===== src/rtl/alu_rsp_pkg.sv =====
//------------------------------------------------------------------------------
// Module : alu_rsp_pkg
// Brief  : Shared types and constants for the ALU response serializer.
// Rev    : 1.0  initial release
//------------------------------------------------------------------------------
`default_nettype none

package alu_rsp_pkg;

  typedef enum logic [1:0] {
    ST_IDLE = 2'd0,
    ST_TAG  = 2'd1,
    ST_LSB  = 2'd2,
    ST_MSB  = 2'd3
  } rsp_state_t;

  localparam logic [3:0] TAG_NIBBLE = 4'hA;

  function automatic int unsigned data_bytes(input int unsigned out_wd);
    return out_wd / 8;
  endfunction

  function automatic int unsigned bytes_per_result(input int unsigned out_wd, input bit tag_en);
    return data_bytes(out_wd) + (tag_en ? 1 : 0);
  endfunction

endpackage

`default_nettype wire


===== src/rtl/alu_rsp_serializer_if.sv =====
//------------------------------------------------------------------------------
// Module : alu_rsp_serializer_if
// Brief  : ALU result input and UART byte-stream output bundle.
// Rev    : 1.0  initial release
//------------------------------------------------------------------------------
`default_nettype none

interface alu_rsp_serializer_if #(
  parameter int OUT_WD = 16,
  parameter int FUN_WD = 4
);
  logic [OUT_WD-1:0] ALU_OUT;
  logic              OUT_VALID;
  logic [FUN_WD-1:0] ALU_FUN;
  logic [7:0]        TX_DATA;
  logic              TX_VALID;
  logic              TX_READY;
  logic              DROP;
  logic              EMPTY;

  modport master (
    output ALU_OUT, OUT_VALID, ALU_FUN, TX_READY,
    input  TX_DATA, TX_VALID, DROP, EMPTY
  );

  modport slave (
    input  ALU_OUT, OUT_VALID, ALU_FUN, TX_READY,
    output TX_DATA, TX_VALID, DROP, EMPTY
  );
endinterface

`default_nettype wire


===== src/rtl/alu_rsp_fifo.sv =====
//------------------------------------------------------------------------------
// Module : alu_rsp_fifo
// Brief  : Synchronous FIFO, extra pointer bit separates full from empty.
// Rev    : 1.0  initial release
//------------------------------------------------------------------------------
`default_nettype none

module alu_rsp_fifo #(
  parameter int WIDTH = 16,
  parameter int DEPTH = 4
) (
  input  wire              CLK,
  input  wire              RST,
  input  wire              push,
  input  wire              pop,
  input  wire  [WIDTH-1:0] wdata,
  output logic [WIDTH-1:0] rdata,
  output logic             full,
  output logic             empty
);

  localparam int c_aw = (DEPTH > 1) ? $clog2(DEPTH) : 1;

  logic [WIDTH-1:0] r_mem [DEPTH];
  logic [c_aw:0]    r_wptr;
  logic [c_aw:0]    r_rptr;
  logic             w_push_ok;
  logic             w_pop_ok;

  // A pop on the same edge frees the slot, so a push into a full FIFO still lands.
  assign w_pop_ok  = pop && !empty;
  assign w_push_ok = push && (!full || w_pop_ok);

  assign empty = (r_wptr == r_rptr);
  assign full  = (r_wptr[c_aw] != r_rptr[c_aw]) &&
                 (r_wptr[c_aw-1:0] == r_rptr[c_aw-1:0]);
  assign rdata = r_mem[r_rptr[c_aw-1:0]];

  always_ff @(posedge CLK or posedge RST) begin
    if (RST) begin
      r_wptr <= '0;
      r_rptr <= '0;
    end else begin
      if (w_push_ok) r_wptr <= r_wptr + 1'b1;
      if (w_pop_ok)  r_rptr <= r_rptr + 1'b1;
    end
  end

  always_ff @(posedge CLK) begin
    if (w_push_ok) r_mem[r_wptr[c_aw-1:0]] <= wdata;
  end

endmodule

`default_nettype wire


===== src/rtl/alu_rsp_serializer.sv =====
//------------------------------------------------------------------------------
// Module : alu_rsp_serializer
// Brief  : Queues ALU results and streams them LSB-first as bytes to the UART.
//          Optional TAG byte per result when ALU_RSP_TAG_EN is defined.
// Rev    : 1.0  initial release
//------------------------------------------------------------------------------
`default_nettype none

module alu_rsp_serializer
  import alu_rsp_pkg::*;
#(
  parameter int OUT_WD = 16,
  parameter int FUN_WD = 4,
  parameter int DEPTH  = 4
) (
  input wire               CLK,
  input wire               RST,
  alu_rsp_serializer_if.slave bus
);

`ifdef ALU_RSP_TAG_EN
  localparam int c_ent_wd = FUN_WD + OUT_WD;
`else
  localparam int c_ent_wd = OUT_WD;
`endif
  localparam int unsigned c_data_bytes = data_bytes(OUT_WD);

  logic [c_ent_wd-1:0] w_wdata;
  logic [c_ent_wd-1:0] w_rdata;
  logic [OUT_WD-1:0]   w_rd_out;
  logic [7:0]          w_first_byte;
  rsp_state_t          w_first_state;
  logic                w_full;
  logic                w_empty;
  logic                w_pop;
  logic                w_xfer;
  logic                w_last;

  rsp_state_t          r_state;
  logic [15:0]         r_hold;
  logic [7:0]          r_tx_data;
  logic                r_tx_valid;
  logic                r_drop;
  logic                r_empty;

`ifdef ALU_RSP_TAG_EN
  assign w_wdata       = {bus.ALU_FUN, bus.ALU_OUT};
  assign w_rd_out      = w_rdata[OUT_WD-1:0];
  assign w_first_byte  = {TAG_NIBBLE, 4'(w_rdata[c_ent_wd-1:OUT_WD])};
  assign w_first_state = ST_TAG;
`else
  logic w_unused_fun;
  assign w_unused_fun  = ^bus.ALU_FUN;
  assign w_wdata       = bus.ALU_OUT;
  assign w_rd_out      = w_rdata;
  assign w_first_byte  = w_rdata[7:0];
  assign w_first_state = ST_LSB;
`endif

  assign w_xfer = r_tx_valid && bus.TX_READY;
  assign w_last = (r_state == ST_MSB) || ((r_state == ST_LSB) && (c_data_bytes == 1));
  // Pop either from IDLE or back-to-back with the last byte, so there is no bubble.
  assign w_pop  = !w_empty && ((r_state == ST_IDLE) || (w_xfer && w_last));

  alu_rsp_fifo #(
    .WIDTH (c_ent_wd),
    .DEPTH (DEPTH)
  ) u_fifo (
    .CLK   (CLK),
    .RST   (RST),
    .push  (bus.OUT_VALID),
    .pop   (w_pop),
    .wdata (w_wdata),
    .rdata (w_rdata),
    .full  (w_full),
    .empty (w_empty)
  );

  always_ff @(posedge CLK or posedge RST) begin
    if (RST) begin
      r_state    <= ST_IDLE;
      r_hold     <= '0;
      r_tx_data  <= '0;
      r_tx_valid <= 1'b0;
      r_drop     <= 1'b0;
      r_empty    <= 1'b1;
    end else begin
      r_drop  <= bus.OUT_VALID && w_full && !w_pop;
      // The FSM only lands in IDLE with the FIFO drained, so only a new push can clear EMPTY.
      r_empty <= !bus.OUT_VALID && w_empty &&
                 ((r_state == ST_IDLE) || (w_xfer && w_last));
      if (w_pop) begin
        r_hold     <= 16'(w_rd_out);
        r_tx_data  <= w_first_byte;
        r_tx_valid <= 1'b1;
        r_state    <= w_first_state;
      end else if (w_xfer) begin
        case (r_state)
          ST_TAG: begin
            r_tx_data <= r_hold[7:0];
            r_state   <= ST_LSB;
          end
          ST_LSB: begin
            if (w_last) begin
              r_tx_valid <= 1'b0;
              r_state    <= ST_IDLE;
            end else begin
              r_tx_data <= r_hold[15:8];
              r_state   <= ST_MSB;
            end
          end
          default: begin
            r_tx_valid <= 1'b0;
            r_state    <= ST_IDLE;
          end
        endcase
      end
    end
  end

  assign bus.TX_DATA  = r_tx_data;
  assign bus.TX_VALID = r_tx_valid;
  assign bus.DROP     = r_drop;
  assign bus.EMPTY    = r_empty;

endmodule

`default_nettype wire


===== src/flat_wrapper.sv =====
// flat-port wrapper written by rule: the top's interface ports become plain ports
module alu_rsp_serializer_flat import alu_rsp_pkg::*;
#(
  parameter int OUT_WD = 16,
  parameter int FUN_WD = 4,
  parameter int DEPTH  = 4
)
  (CLK, RST, bus_ALU_OUT, bus_OUT_VALID, bus_ALU_FUN, bus_TX_READY, bus_TX_DATA, bus_TX_VALID, bus_DROP, bus_EMPTY);
  alu_rsp_serializer_if #(.OUT_WD(OUT_WD), .FUN_WD(FUN_WD)) bus_i ();
  input wire CLK;
  input wire RST;
  input wire logic [$bits(bus_i.ALU_OUT)-1:0] bus_ALU_OUT;
  input wire logic [$bits(bus_i.OUT_VALID)-1:0] bus_OUT_VALID;
  input wire logic [$bits(bus_i.ALU_FUN)-1:0] bus_ALU_FUN;
  input wire logic [$bits(bus_i.TX_READY)-1:0] bus_TX_READY;
  output wire logic [$bits(bus_i.TX_DATA)-1:0] bus_TX_DATA;
  output wire logic [$bits(bus_i.TX_VALID)-1:0] bus_TX_VALID;
  output wire logic [$bits(bus_i.DROP)-1:0] bus_DROP;
  output wire logic [$bits(bus_i.EMPTY)-1:0] bus_EMPTY;
  assign bus_i.ALU_OUT = bus_ALU_OUT;
  assign bus_i.OUT_VALID = bus_OUT_VALID;
  assign bus_i.ALU_FUN = bus_ALU_FUN;
  assign bus_i.TX_READY = bus_TX_READY;
  assign bus_TX_DATA = bus_i.TX_DATA;
  assign bus_TX_VALID = bus_i.TX_VALID;
  assign bus_DROP = bus_i.DROP;
  assign bus_EMPTY = bus_i.EMPTY;
  alu_rsp_serializer #(.OUT_WD(OUT_WD), .FUN_WD(FUN_WD), .DEPTH(DEPTH)) u_core (.CLK(CLK), .RST(RST), .bus(bus_i));
endmodule

===== config.mk =====
export PLATFORM = asap7
export DESIGN_NAME = alu_rsp_serializer_flat
export DESIGN_NICKNAME = d
export VERILOG_FILES = /design/src/rtl/alu_rsp_pkg.sv /design/src/rtl/alu_rsp_serializer_if.sv /design/src/rtl/alu_rsp_fifo.sv /design/src/rtl/alu_rsp_serializer.sv /design/src/flat_wrapper.sv
export SDC_FILE = /design/constraint.sdc
export NUM_CORES = 1
export LEC_CHECK = 0
export BUFFER_PORTS_ARGS = -buffer_cell BUFx2_ASAP7_75t_R
export CAP_MARGIN = 30
export CORE_AREA = 1.2 1.2 13.9 14.1
export CORNER = WC
export DETAILED_ROUTE_END_ITERATION = 6
export DIE_AREA = 0 0 15.1 15.3
export PLACE_DENSITY = 0.65
export SYNTH_ARGS = -nofsm -noshare
export SYNTH_HDL_FRONTEND = slang
export SYNTH_SLANG_ARGS = --single-unit

===== constraint.sdc =====
# times in ps, capacitances in fF
create_clock -name CLK -period 450 [get_ports CLK]
set_input_delay 22.5 -clock CLK [delete_from_list [all_inputs] [get_ports CLK]]
set_output_delay 22.5 -clock CLK [all_outputs]
set_load 2 [all_outputs]

# Yosys cells after proc, flatten, opt, wreduce, memory -nomap -nowiden
# Memory sizes are Yosys's and may differ from the RTL's.
# Cells that the tools add are included.
# totals
reg_bits,35
ram_bits,64
input_bits,24
output_inout_bits,11
wordCells,55
n_memories,1
# op_classes
add_sub_neg,2
n_eq_ne,9
muxes,14
n_reduce_logical,21
# mem_list
name,words,width,rd,rd_clocked_by_memory_dff,wr,line,source
u_core.u_fifo.r_mem,4,16,1,0,1,alu_rsp_fifo.sv:24,logic [WIDTH-1:0] r_mem [DEPTH];
# ops
op,count
two-way mux 8 bit,3
one-hot mux 8 bit (2 select lines),1
logical AND 1 bit,10
"adder 3 x 1 -> 3 bit, second input constant",2
two-way mux 2 bit,3
AND reduction 3 bit,2
two-way mux 1 bit,5
"equality test 2 bit, second input constant",2
zero test 1 bit,4
one-hot mux 2 bit (2 select lines),1
equality test 3 bit,1
"!= test 3 x 2 -> 1 bit, second input constant",1
"!= test 3 bit, second input constant",1
nonzero test 3 bit,1
"equality test 2 x 1 -> 1 bit, second input constant",1
equality test 2 bit,1
zero test 2 bit,1
logical OR 1 bit,2
"!= test 2 bit, second input constant",1
one-hot mux 1 bit (2 select lines),1
nonzero test 2 bit,1
!= test 1 bit,1

# Longest topological paths before layout
# Gate-level depths: netlist (run 1).
# depth
depth_word,9
ltp_mapped,9
depth_no_buf,5

# Cells and area by module
# A second synthesis (run 1) with hierarchy kept.
# hier_totals
cells_unflattened,529
hier_area_um2,74.329
# by_module_without_submodules
module,instances,cells_each,area_per_inst_um2,seq_area_each_um2
alu_rsp_fifo,1,380,49.543,20.937
alu_rsp_serializer,1,149,24.786,10.993

# Worst setup path before layout (run 1)
# Ideal clock, no wire load.
# synth_path
kind,register to register
start,reg u_core.u_fifo.r_rptr[0]
end,"reg u_core.r_tx_data[0], in the netlist u_core.bus.TX_DATA[0]"
setup_ps,34.7
arrival_ps,404.9
required_ps,415.3
path_slack_ps,10.4
stages_incl_launch_ff,8
n_path_buf,2
period_less_slack_ps,439.6
path_cell_list,DFFASRHQNx1 XNOR2x2 AND3x1 AO32x1 BUFx2 BUFx3 NAND2x1 OA31x2
# synth_via
elab_chain_cells,5
elab_cells_between_ends,9
# synth_rtl
element,line,source
from (decl),alu_rsp_fifo.sv:26,logic [c_aw:0] r_rptr;
from (signal assigned),alu_rsp_fifo.sv:45,if (w_pop_ok) r_rptr <= r_rptr + 1'b1;
equality test 3 bit,alu_rsp_fifo.sv:34,assign empty = (r_wptr == r_rptr);
zero test 1 bit,alu_rsp_serializer.sv:63,assign w_pop = !w_empty && ((r_state == ST_IDLE) || (w_xfer && w_last));
logical AND 1 bit,alu_rsp_serializer.sv:63,
"!= test 3 bit (no line), or another cell as far along",n/a,
AND reduction 3 bit (no line),n/a,
to (signal assigned),alu_rsp_serializer.sv:94,r_tx_data <= w_first_byte;
to (signal assigned),alu_rsp_serializer.sv:100,r_tx_data <= r_hold[7:0];
to (signal assigned),alu_rsp_serializer.sv:108,r_tx_data <= r_hold[15:8];
to (decl),alu_rsp_serializer.sv:41,logic [7:0] r_tx_data;
# Parallel ways exist; a longest one is shown, timed or not.
# A chain may end at the register's enable or synchronous reset.

# Worst setup path after layout (run 1)
# layout_path
start,"reg u_core.r_tx_valid, in the netlist u_core.bus.TX_VALID"
end,mem u_core.u_fifo.r_mem[1][12]
# layout_via
elab_chain_cells,9
# layout_rtl
element,line,source
from (decl),alu_rsp_serializer.sv:42,logic r_tx_valid;
from (signal assigned),alu_rsp_serializer.sv:84,r_tx_valid <= 1'b0;
from (signal assigned),alu_rsp_serializer.sv:95,r_tx_valid <= 1'b1;
from (signal assigned),alu_rsp_serializer.sv:105,r_tx_valid <= 1'b0;
logical AND 1 bit,alu_rsp_serializer.sv:60,assign w_xfer = r_tx_valid && bus.TX_READY;
logical AND 1 bit,alu_rsp_serializer.sv:63,
logical OR 1 bit,alu_rsp_serializer.sv:63,
logical AND 1 bit,alu_rsp_serializer.sv:63,
logical AND 1 bit,alu_rsp_fifo.sv:31,assign w_pop_ok = pop && !empty;
logical OR 1 bit,alu_rsp_fifo.sv:32,assign w_push_ok = push && (!full || w_pop_ok);
logical AND 1 bit,alu_rsp_fifo.sv:32,
two-way mux 1 bit,alu_rsp_fifo.sv:50,if (w_push_ok) r_mem[r_wptr[c_aw-1:0]] <= wdata;
two-way mux 1 bit (implied by the code),alu_rsp_fifo.sv:50,
to (decl),alu_rsp_fifo.sv:24,
# Every way passes these cells.

==> reports/qor.txt, run 1 <==
Status -> complete, no violations
Die Ht -> 15.3 um
Reg area -> 31.9 um^2
Post-Synthesis Cells -> 516
Pre-CTS setup slack -> 22.2 ps
M3 usage -> 14.6%
Slowest CP cell -> DFFASRHQNx1
Fraction of layout cells with a size suffix above 1 -> 33.7%
Compound-Gate Fraction of Synth Area -> 25.0%
Tot Pwr -> 742 uW
Final Skew -> 7.54 ps
Die width -> 15.1 um
Setup-failing EPs final -> 0
Clock transition at path regs -> 43 ps
Worst vdd ir -> 2.16 mV
Commonest non-fill, non-tap cells in the layout -> 99 x BUFx2, 81 x NAND2x1, 75 x INVx1
DRT Wirelength -> 1330 um
PD cells -> 9020 nW/um^2
Slew @ Worst Pin -> 155 ps
Yosys warns -> 1
Final #Nets -> 660
Finished Core Util -> 51.3%
Bufs on Longest Clock Path -> 2
Io pins -> 35
Seq pwr share -> 47.5%
Max Fclk -> 2.30 GHz
Pre-Repair DR Iteration Count -> 3
XOR/XNOR share of the synthesized area -> 2.05%
Combinational cell fraction of total power -> 35.1%
Tot GR Track Use -> 7.27%
H-tree lvl count -> 3
Final ANT Viol Nets -> 0
M2 global-route usage -> 16.9%
Pins Over Slew Limit -> 0
Most common cell after layout, fill and taps aside -> BUFx2
M4 Track Usage GR -> 1.81%
CP required -> 522 ps
Max-Cap Viols -> 0
TritonCTS clock tree -> built
IO buf count -> 30
Multi-input gate area -> 31.6 um^2
Final weighted congestion in routability-driven placement -> 0.549
DRC Markers -> 0
Netlist cell types -> 30
Grt ovf -> 0
First-pass GRT wire length -> 2110 um
Largest family of logic cells by synthesized area -> compound AO/OA/AOI/OAI gates
Vias -> 4773
Setup ws final -> 15.3 ps
Vias in the first global route -> 4329
Worst hold path type -> in -> async
CP Launch Type -> register
Core ar. -> 160 um^2
Post-DP HPWL -> 937 um
Clock Latency Late Sink -> 98 ps
Setup CP Type -> reg -> reg
RSZ-0062 raised after global routing -> no
Post-DR wirelength/cell -> 1.81 um
# rows -> 47
Ant diodes -> 0
Clk sinks -> 99
Post-synthesis sequential area ratio -> 45.3%
Switching Fraction -> 33.6%
Kind of cell adding the most delay to the critical path -> compound AO/OA/AOI/OAI gates
Period utilisation layout -> 96.6%
Crit-path max FO -> 17
Worst path cell trace -> INVx2 -> AO31x2 -> OA31x2 -> NAND2x2 -> BUFx4f -> OAI22x1
Placed cells -> 669
Cell area after synthesis -> 70.5 um^2
Largest net degree at the start of global routing -> 30
Fin Setup TNS -> 0 ps
Crit path capture type -> register
Fillcell total -> 846
Post-synthesis register bit count -> 99
CP max stage delay -> 112 ps
Gr busiest metal -> M2
1st-iter DRT viols -> 96
Adder-cell share of the synthesized area -> 0%
Starting density of the core -> 44.0%
Sw Pwr -> 250 uW
Relative slew margins -> 51.6%
Clock group share of total power -> 17.4%
CTS root buffer -> BUFx4
Final Hold Viols -> 0
Critical path arrival -> 507 ps
Simple-Gate Fraction of Synth Area -> 17.8%
Tmin final -> 435 ps
Vias per cell -> 6.49
Die Area -> 231 um^2
Leakage -> 927 nW
Worst Path Buf+Inv -> 2
Cts bufs inserted -> 9
Non-filler instance count after layout -> 735
Area Overhead vs Synth -> 16.7%
Int Pwr -> 491 uW
Avg Inst Size Synth -> 0.137 um^2
logic make-up after synthesis:
group | Yosys count
compound gates | 148
simple gates | 142
buf+inv | 117
flops | 99
xor+xnor | 9
other cells | 1
Yosys cell counts, drive strengths merged:
cell | n | area, um^2
AND2 | 14 | 1.22
AND3 | 37 | 3.24
AO21 | 46 | 4.02
AO31 | 1 | 0.233
AO32 | 2 | 0.233
AOI21 | 7 | 0.816
AOI22 | 2 | 0.292
BUF | 39 | 3.47
DFFASRHQN | 35 | 13.3
DFFHQN | 64 | 18.7
INV | 78 | 3.44
NAND2 | 82 | 7.23
NAND3 | 1 | 0.160
NOR2 | 2 | 0.175
OA21 | 10 | 1.02
OA211 | 40 | 4.67
OA22 | 1 | 0.146
OA31 | 7 | 1.53
OAI21 | 1 | 0.117
OAI22 | 31 | 4.52
OR3 | 6 | 0.525
TIEHI | 1 | 0.0437
XNOR2 | 8 | 1.28
XOR2 | 1 | 0.160
stage by stage:
| stage | cell area [um^2] | hold WS (ps) |
|---|---|---|
| 3_3_place_gp | 76.5 | 64.0 |
| 6_report | 82.3 | 4.47 |
| 3_5_place_dp | 76.5 | 64.2 |
| 4_1_cts | 82.2 | 3.06 |
| 2_1_floorplan | 72.0 | 31.1 |
| 5_1_grt | 82.3 | 2.39 |
state kept, by name, summed over array words and instances (netlist names):
register and flops:
u_core.bus.TX_VALID 1, u_core.u_fifo.r_wptr 3, u_core.u_fifo.r_mem 64, u_core.r_hold 16, u_core.r_state 2, u_core.bus.EMPTY 1, u_core.u_fifo.r_rptr 3, u_core.bus.DROP 1
u_core.bus.TX_DATA 8
final timing paths:
| path | start | to | slack (ps) | cells after the start |
|---|---|---|---|---|
| worst max-delay path | u_core.bus.TX_VALID$_DFFE_PP0P_ | u_core.u_fifo.r_mem[1][12]$_DFFE_PP_ | 15 | 6 |
| min in group CLK | bus_OUT_VALID | u_core.bus.DROP$_DFF_PP0_ | 6 | 5 |
| worst min-delay path | RST | u_core.bus.DROP$_DFF_PP0_ | 4 | 4 |
| worst min register to register | u_core.u_fifo.r_mem[1][14]$_DFFE_PP_ | u_core.u_fifo.r_mem[1][14]$_DFFE_PP_ | 75 | 1 |
| worst max register to register | u_core.bus.TX_VALID$_DFFE_PP0P_ | u_core.u_fifo.r_mem[1][12]$_DFFE_PP_ | 15 | 6 |
| max in group asynchronous | RST | u_core.bus.TX_DATA[2]$_DFFE_PP0P_ | 307 | 5 |
worst reg2reg max path: stages (launching register included):
cell	delay (ps)
DFFASRHQNx1	112
INVx2	33
AO31x2	53
OA31x2	74
NAND2x2	38
BUFx4f	61
OAI22x1	40
power by group through the flow:
| stage | registers [mW] | clock network [mW] | logic (mW) |
|---|---|---|---|
| after floorplan | 0.357 | 0 | 0.219 |
| final | 0.352 | 0.129 | 0.260 |
| after CTS | 0.352 | 0.130 | 0.260 |
| after global placement | 0.360 | 0 | 0.251 |
| after global routing | 0.356 | 0.136 | 0.273 |
| after detailed placement | 0.361 | 0 | 0.253 |
final cells by class:
| type | count | area share [%] |
|---|---|---|
| clock buffer | 12 | 1.99 |
| clock inverter | 4 | 0.443 |
| inverter | 78 | 4.20 |
| multi-input combinational | 299 | 38.4 |
| sequential | 99 | 38.8 |
| tap | 94 | 3.33 |
| tie | 35 | 1.86 |
| timing repair buffer | 114 | 11.0 |
repair_timing:
action | 4_1_cts | 5_1_grt
resized for setup | 0 | 5
endpoints found under the hold margin | 92 | 0
endpoints found under the setup margin | 0 | 27
hold buffers | 50 | 0
setup buffers | 0 | 0
metal layers:
| metal | up-vias | routed length, um | part of all wire [%] |
|---|---|---|---|
| M1 | 1916 | - | - |
| M2 | 2655 | 577 | 43 |
| M3 | 176 | 641 | 48 |
| M4 | 26 | 84 | 6.3 |
| M5 | 0 | 28 | 2.1 |
| M6 | 0 | 0 | 0 |
| M7 | - | 0 | 0 |
(Power assumes the default switching activity.)
==> inputs of run 2 (changes only) <==
Settings changed: CTS_CLUSTER_DIAMETER from default to 10, MAX_ROUTING_LAYER from default to M5.
==> run 2 against run 1 <==
Compared with the run above: global-route usage up 2.5 points; clock skew up 0.17 ps; worst hold slack improved by 2.9 ps; die area unchanged; largest cell class unchanged; highest routed layer unchanged.
==> reports/qor.txt, run 2 (synthesis results as in run 1) <==
Status -> complete, no violations
Pre-CTS setup slack -> 20.6 ps (-1.63 ps)
Largest net degree at the start of global routing -> 34 (+13%)
Final Hold Viols -> 0 (unchanged)
Tmin final -> 438 ps (+2.92 ps)
Final weighted congestion in routability-driven placement -> 0.597 (+8.9%)
Cts bufs inserted -> 9 (unchanged)
Slowest CP cell -> DFFASRHQNx1
# rows -> 47 (unchanged)
Clock Latency Late Sink -> 97 ps (about the same)
Core ar. -> 160 um^2 (unchanged)
CP Launch Type -> register
Relative slew margins -> 51.6% (about the same)
Ant diodes -> 0 (unchanged)
M3 WL -> 655 um (+2.2%)
IO buf count -> 30 (unchanged)
Die width -> 15.1 um (unchanged)
Worst vdd ir -> 2.25 mV (+4.3%)
1st-iter DRT viols -> 115 (+20%)
Seq pwr share -> 46.2% (-1.3 points)
Combinational cell fraction of total power -> 34.4% (-0.7 points)
RSZ-0062 raised after global routing -> no
Pre-Repair DR Iteration Count -> 4 (+1)
Starting density of the core -> 44.0% (unchanged)
Largest register FFs -> 64 (unchanged)
Fin Setup TNS -> 0 ps (unchanged)
Int Pwr -> 514 uW (+4.6%)
Most common cell after layout, fill and taps aside -> BUFx2
Period utilisation layout -> 97.3% (+0.65 points)
DRC Markers -> 0 (unchanged)
Final Skew -> 7.71 ps (+0.170 ps)
Fraction of layout cells with a size suffix above 1 -> 34.0% (+0.31 points)
Die Ht -> 15.3 um (unchanged)
Setup Buffers After CTS -> 0 (unchanged)
R2r setup slk -> 12 ps (-3 ps)
Tot GR Track Use -> 9.78% (+2.5 points)
Commonest non-fill, non-tap cells in the layout -> 102 x BUFx2, 81 x NAND2x1, 75 x INVx1
Worst hold path type -> in -> async
Io pins -> 35 (unchanged)
CP max stage delay -> 103 ps (-8 ps)
CP required -> 542 ps (+20 ps)
Max Fclk -> 2.28 GHz (-0.67%)
Worst Path Buf+Inv -> 1 (-1)
Clk sinks -> 99 (unchanged)
Setup-failing EPs final -> 0 (unchanged)
Bufs on Longest Clock Path -> 2 (unchanged)
Leakage -> 944 nW (+1.9%)
Fillcell total -> 853 (+0.83%)
Clock transition at path regs -> 40 ps (-2 ps)
Sw Pwr -> 248 uW (-0.73%)
First-pass GRT wire length -> 2190 um (+3.7%)
Clock group share of total power -> 19.4% (+2.0 points)
DRT Wirelength -> 1360 um (+2.0%)
Final #Nets -> 663 (+0.45%)
H-tree lvl count -> 3 (unchanged)
Vias -> 4811 (+0.80%)
PD cells -> 9190 nW/um^2 (+1.9%)
Pins Over Slew Limit -> 0 (unchanged)
Switching Fraction -> 32.5% (-1.2 points)
TritonCTS clock tree -> built
WL M4 -> 100 um (+19%)
Vias per cell -> 6.52 (+0.39%)
Die Area -> 231 um^2 (unchanged)
Worst path cell trace -> XNOR2x2 -> NAND2x1 -> OA31x2 -> AND3x1 -> BUFx2 -> OAI22x1
Setup ws final -> 12.3 ps (-2.92 ps)
Tot Pwr -> 763 uW (+2.8%)
Post-DP HPWL -> 942 um (+0.55%)
Grt ovf -> 0 (unchanged)
Post-DR wirelength/cell -> 1.84 um (+1.6%)
Area Overhead vs Synth -> 17.8%
CTS root buffer -> BUFx4
Crit-path max FO -> 8 (-9)
Crit path capture type -> register
Final ANT Viol Nets -> 0 (unchanged)
Max-Cap Viols -> 0 (unchanged)
Slew @ Worst Pin -> 155 ps (-0.0145 ps)
Critical path arrival -> 530 ps (+23 ps)
WL M2 -> 573 um (-0.69%)
Vias in the first global route -> 4387 (+1.3%)
Kind of cell adding the most delay to the critical path -> flip-flops
Setup CP Type -> reg -> reg
[run 2: power groups by stage]
stage	Combinational [mW]	Clock [mW]	Sequential (mW)
after floorplan	0.219	0	0.357
after global placement	0.251	0	0.360
after detailed placement	0.254	0	0.361
after CTS	0.261	0.149	0.352
after global routing	0.276	0.156	0.356
final	0.262	0.148	0.352
[run 2: cell type report]
class                      count  area, um^2  share of cell area [%]
sequential                    99        31.9                    38.5
multi-input combinational    299        31.6                    38.1
timing repair buffer         117        9.33                    11.2
inverter                      78        3.46                    4.16
tap                           94        2.74                    3.30
clock buffer                  15        2.35                    2.83
tie                           35        1.53                    1.84
clock inverter                 1      0.0729                  0.0878
[run 2: through the flow]
step / util, % / cells / area [um^2] / hold WS [ps]
global placement: 47.8 / 668 / 76.6 / 63.8
finish: 51.8 / 738 / 83.0 / 7.37
CTS: 51.6 / 735 / 82.7 / 0.00228
global route: 51.8 / 738 / 83.0 / 6.99
detailed placement: 47.8 / 668 / 76.6 / 64.2
floorplan: - / 550 / 72.0 / 31.1
[run 2: what timing repair did]
action,in CTS,in global routing
resized for setup,0,4
endpoints found under the setup margin,0,12
hold endpoints to repair,92,4
hold buffers,51,3
[run 2: path summary, 6_finish.rpt]
path                                                            from                              endpoint  depth (start not counted)
worst max-delay path             u_core.u_fifo.r_rptr[1]$_DFFE_PP0P_   u_core.u_fifo.r_mem[1][0]$_DFFE_PP_                          6
worst min-delay path                                             RST   u_core.u_fifo.r_rptr[0]$_DFFE_PP0P_                          4
worst max register to register   u_core.u_fifo.r_rptr[1]$_DFFE_PP0P_   u_core.u_fifo.r_mem[1][0]$_DFFE_PP_                          6
worst min register to register  u_core.u_fifo.r_mem[3][10]$_DFFE_PP_  u_core.u_fifo.r_mem[3][10]$_DFFE_PP_                          1
max in group asynchronous                                        RST     u_core.bus.TX_DATA[2]$_DFFE_PP0P_                          5
min in group CLK                                      bus_ALU_OUT[7]   u_core.u_fifo.r_mem[1][7]$_DFFE_PP_                          5
[run 2: worst register-to-register path, stage by stage (launching register included)]
cell	delay (ps)
DFFASRHQNx1	103
XNOR2x2	70
NAND2x1	28
OA31x2	70
AND3x1	59
BUFx2	69
OAI22x1	36
[run 2: layer usage]
metal  global-route usage (%)  part of all wire [%]  vias up
M7                          -                     0        -
M6                          -                     0        0
M5                       1.87                   2.1        0
M4                       1.93                   7.4       25
M3                       15.1                    48      210
M2                       17.6                    42     2654
M1                          -                     -     1922
==> inputs of run 3 (changes only) <==
Settings changed: CELL_PAD_IN_SITES_DETAIL_PLACEMENT from default to 1, CELL_PAD_IN_SITES_GLOBAL_PLACEMENT from default to 1, CORE_AREA 1.2 1.2 13.9 14.1 to 2.5 2.5 15.3 15.5, DIE_AREA 0 0 15.1 15.3 to 0 0 17.8 18, PLACE_DENSITY 0.65 to default, PLACE_DENSITY_LB_ADDON from default to 0.1.
==> run 3 against run 2 <==
Compared with the run above: first-iteration DRC count fell by 21%; critical path depth did not move; maximum frequency fell by 0.40%; non-clock buffer count fell by 1; wire length rose by 10%; critical path type unchanged.
==> reports/qor.txt, run 3 (synthesis results as in run 1) <==
Startpoint of the lowest-slack register-to-register path -> u_core.u_fifo.r_rptr[0]$_DFFE_PP0P_
1st-iter DRT viols -> 91 (-21%)
Post-DP HPWL -> 1060 um (+13%)
Worst hold path type -> in -> reg
FF-to-FF path depth -> 6 (unchanged)
Fillcell total -> 1107 (+30%)
Sw Pwr -> 246 uW (-0.78%)
Final Skew -> 6.25 ps (-1.46 ps)
Relative slew margins -> 43.0% (-8.6 points)
Vias in the first global route -> 4711 (+7.4%)
Crit-path max FO -> 24 (+16)
Io pins -> 35 (unchanged)
CP endpoint -> u_core.bus.TX_DATA[1]$_DFFE_PP0P_
Crit path capture type -> register
Leakage -> 927 nW (-1.8%)
Critical path arrival -> 509 ps (-21 ps)
Grt ovf -> 0 (unchanged)
Setup CP Type -> reg -> reg
CP Launch Type -> register
Hold path cells -> 4
TritonCTS clock tree -> built
Clk sinks -> 99 (unchanged)
RSZ-0062 raised after global routing -> yes
H-tree lvl count -> 3 (unchanged)
Die Ht -> 18 um (+18%)
Largest net degree at the start of global routing -> 42 (+24%)
Pins Over Slew Limit -> 0 (unchanged)
Period utilisation layout -> 97.6% (+0.39 points)
Max-Cap Viols -> 0 (unchanged)
Final ANT Viol Nets -> 0 (unchanged)
Tmin final -> 439 ps (+1.75 ps)
Tot Pwr -> 744 uW (-2.4%)
CP max stage delay -> 102 ps (-2 ps)
Pre-Repair DR Iteration Count -> 3 (-1)
CTS root buffer -> BUFx4
Starting density of the core -> 43.6% (-0.37 points)
Slew @ Worst Pin -> 182 ps (+27.5 ps)
Seq pwr share -> 47.3% (+1.1 points)
Cts bufs inserted -> 9 (unchanged)
Final #Nets -> 662 (-0.15%)
Slowest CP cell -> DFFASRHQNx1
Post-DR wirelength/cell -> 2.03 um (+10%)
Status -> complete, no violations
Max Fclk -> 2.28 GHz (-0.40%)
Most common cell after layout, fill and taps aside -> BUFx2
DRC Markers -> 0 (unchanged)
Reg area -> 31.9 um^2 (unchanged)
Largest register FFs -> 64 (unchanged)
Bufs on Longest Clock Path -> 2 (unchanged)
CP required -> 520 ps (-22 ps)
Die Area -> 320 um^2 (+39%)
Post-Layout Inst Area -> 82.3 um^2 (-0.79%)
Worst path cell trace -> BUFx2 -> INVx1 -> BUFx2 -> OA211x2 -> OA21x2 -> OA31x2
First-pass GRT wire length -> 2400 um (+9.6%)
Tot GR Track Use -> 7.53% (-2.3 points)
Final Hold Viols -> 0 (unchanged)
Area Overhead vs Synth -> 16.8%
Core ar. -> 162 um^2 (+0.85%)
Clock transition at path regs -> 42 ps (about the same)
IO buf count -> 30 (unchanged)
Final weighted congestion in routability-driven placement -> 0.564 (-5.6%)
Crit path from -> u_core.u_fifo.r_rptr[0]$_DFFE_PP0P_
Fraction of layout cells with a size suffix above 1 -> 33.9% (-0.10 points)
R2r setup slk -> 11 ps (-2 ps)
Combinational cell fraction of total power -> 35.1% (+0.7 points)
DRT Wirelength -> 1500 um (+10%)
Placed cell area -> 76.2 um^2 (-0.50%)
R2R Path End -> u_core.bus.TX_DATA[1]$_DFFE_PP0P_
Worst path most repeated cell -> BUFx2
Clock Latency Late Sink -> 96 ps (-2 ps)
Vias per cell -> 6.50 (-0.32%)
# rows -> 47 (unchanged)
Worst vdd ir -> 2.15 mV (-4.5%)
Vias -> 4789 (-0.46%)
Int Pwr -> 498 uW (-3.2%)
Multi-input gate area -> 31.6 um^2 (unchanged)
Switching Fraction -> 33.0% (+0.53 points)
Clock group share of total power -> 17.6% (-1.8 points)
Setup-failing EPs final -> 0 (unchanged)
Ant diodes -> 0 (unchanged)
PD cells -> 9040 nW/um^2 (-1.6%)
Commonest non-fill, non-tap cells in the layout -> 104 x BUFx2, 81 x NAND2x1, 75 x INVx1
Die width -> 17.8 um (+18%)
-- run 3: cell count changes in the layout (fill, tap and decap cells not counted) --
cell / delta
BUFx2: +2
BUFx10: -1
BUFx8: +2
BUFx24: -1
INVx3: -1
BUFx6f: -5
BUFx4f: +1
BUFx3: +2
-- run 3: worst min-delay path by stage --
stage / startpoint / endpoint / slack (ps)
floorplan: bus_OUT_VALID / u_core.bus.DROP$_DFF_PP0_ / 31
global route: bus_ALU_OUT[13] / u_core.u_fifo.r_mem[0][13]$_DFFE_PP_ / 0.1
CTS: bus_ALU_OUT[1] / u_core.u_fifo.r_mem[0][1]$_DFFE_PP_ / 0.03
global placement: bus_OUT_VALID / u_core.bus.DROP$_DFF_PP0_ / 63
finish: bus_ALU_OUT[9] / u_core.u_fifo.r_mem[2][9]$_DFFE_PP_ / 5
detailed placement: bus_OUT_VALID / u_core.bus.DROP$_DFF_PP0_ / 64
-- run 3: layer usage --
metal | vias up | part of all wire (%) | global-route usage, % | wire [um]
M6 | 0 | 0 | - | 0
M4 | 28 | 5.6 | 1.52 | 84
M3 | 122 | 49 | 11.9 | 732
M5 | 0 | 2.3 | 1.63 | 35
M1 | 1920 | - | - | -
M2 | 2719 | 43 | 12.9 | 646
M7 | - | 0 | - | 0
-- run 3: repair_timing --
item                       4_1_cts  5_1_grt
hold buffers                    49        2
setup endpoints to repair       20       66
resized for setup                1       10
pin swaps                        0        1
hold endpoints to repair        96        3
setup buffers                    0        2
-- run 3: stage by stage --
step                hold slack [ps]  utilization (%)  setup TNS [ps]  instances  setup slack (ps)
floorplan                      31.1                -               0        550              10.4
global placement               63.5             47.1               0        668              2.45
detailed placement             63.6             47.1           -10.1        668             -3.18
CTS                          0.0287             50.6               0        733              4.46
global route                 0.0987             50.9           -14.9        737             -4.45
finish                         5.41             50.9               0        737              10.6
-- run 3: power groups by stage --
stage / Sequential [mW] / Clock [mW] / Combinational [mW]
3_3_place_gp: 0.360 / 0 / 0.248
2_1_floorplan: 0.357 / 0 / 0.219
3_5_place_dp: 0.361 / 0 / 0.251
6_report: 0.352 / 0.131 / 0.262
5_1_grt: 0.356 / 0.138 / 0.276
4_1_cts: 0.353 / 0.133 / 0.258
-- run 3: final cells by class --
class | count | share of cell area [%]
Clock buffer | 16 | 2.48
Inverter | 78 | 4.20
Multi-Input combinational cell | 299 | 38.4
Sequential cell | 99 | 38.8
Tap cell | 94 | 3.33
Tie cell | 35 | 1.86
Timing Repair Buffer | 116 | 11.0
-- run 3: critical path: cells and delay by family, from the launching register on --
family | cells | cell delay (ps)
DFF | 1 | 102
buffers and inverters | 3 | 176
AOI/OAI and AO/OA | 3 | 132
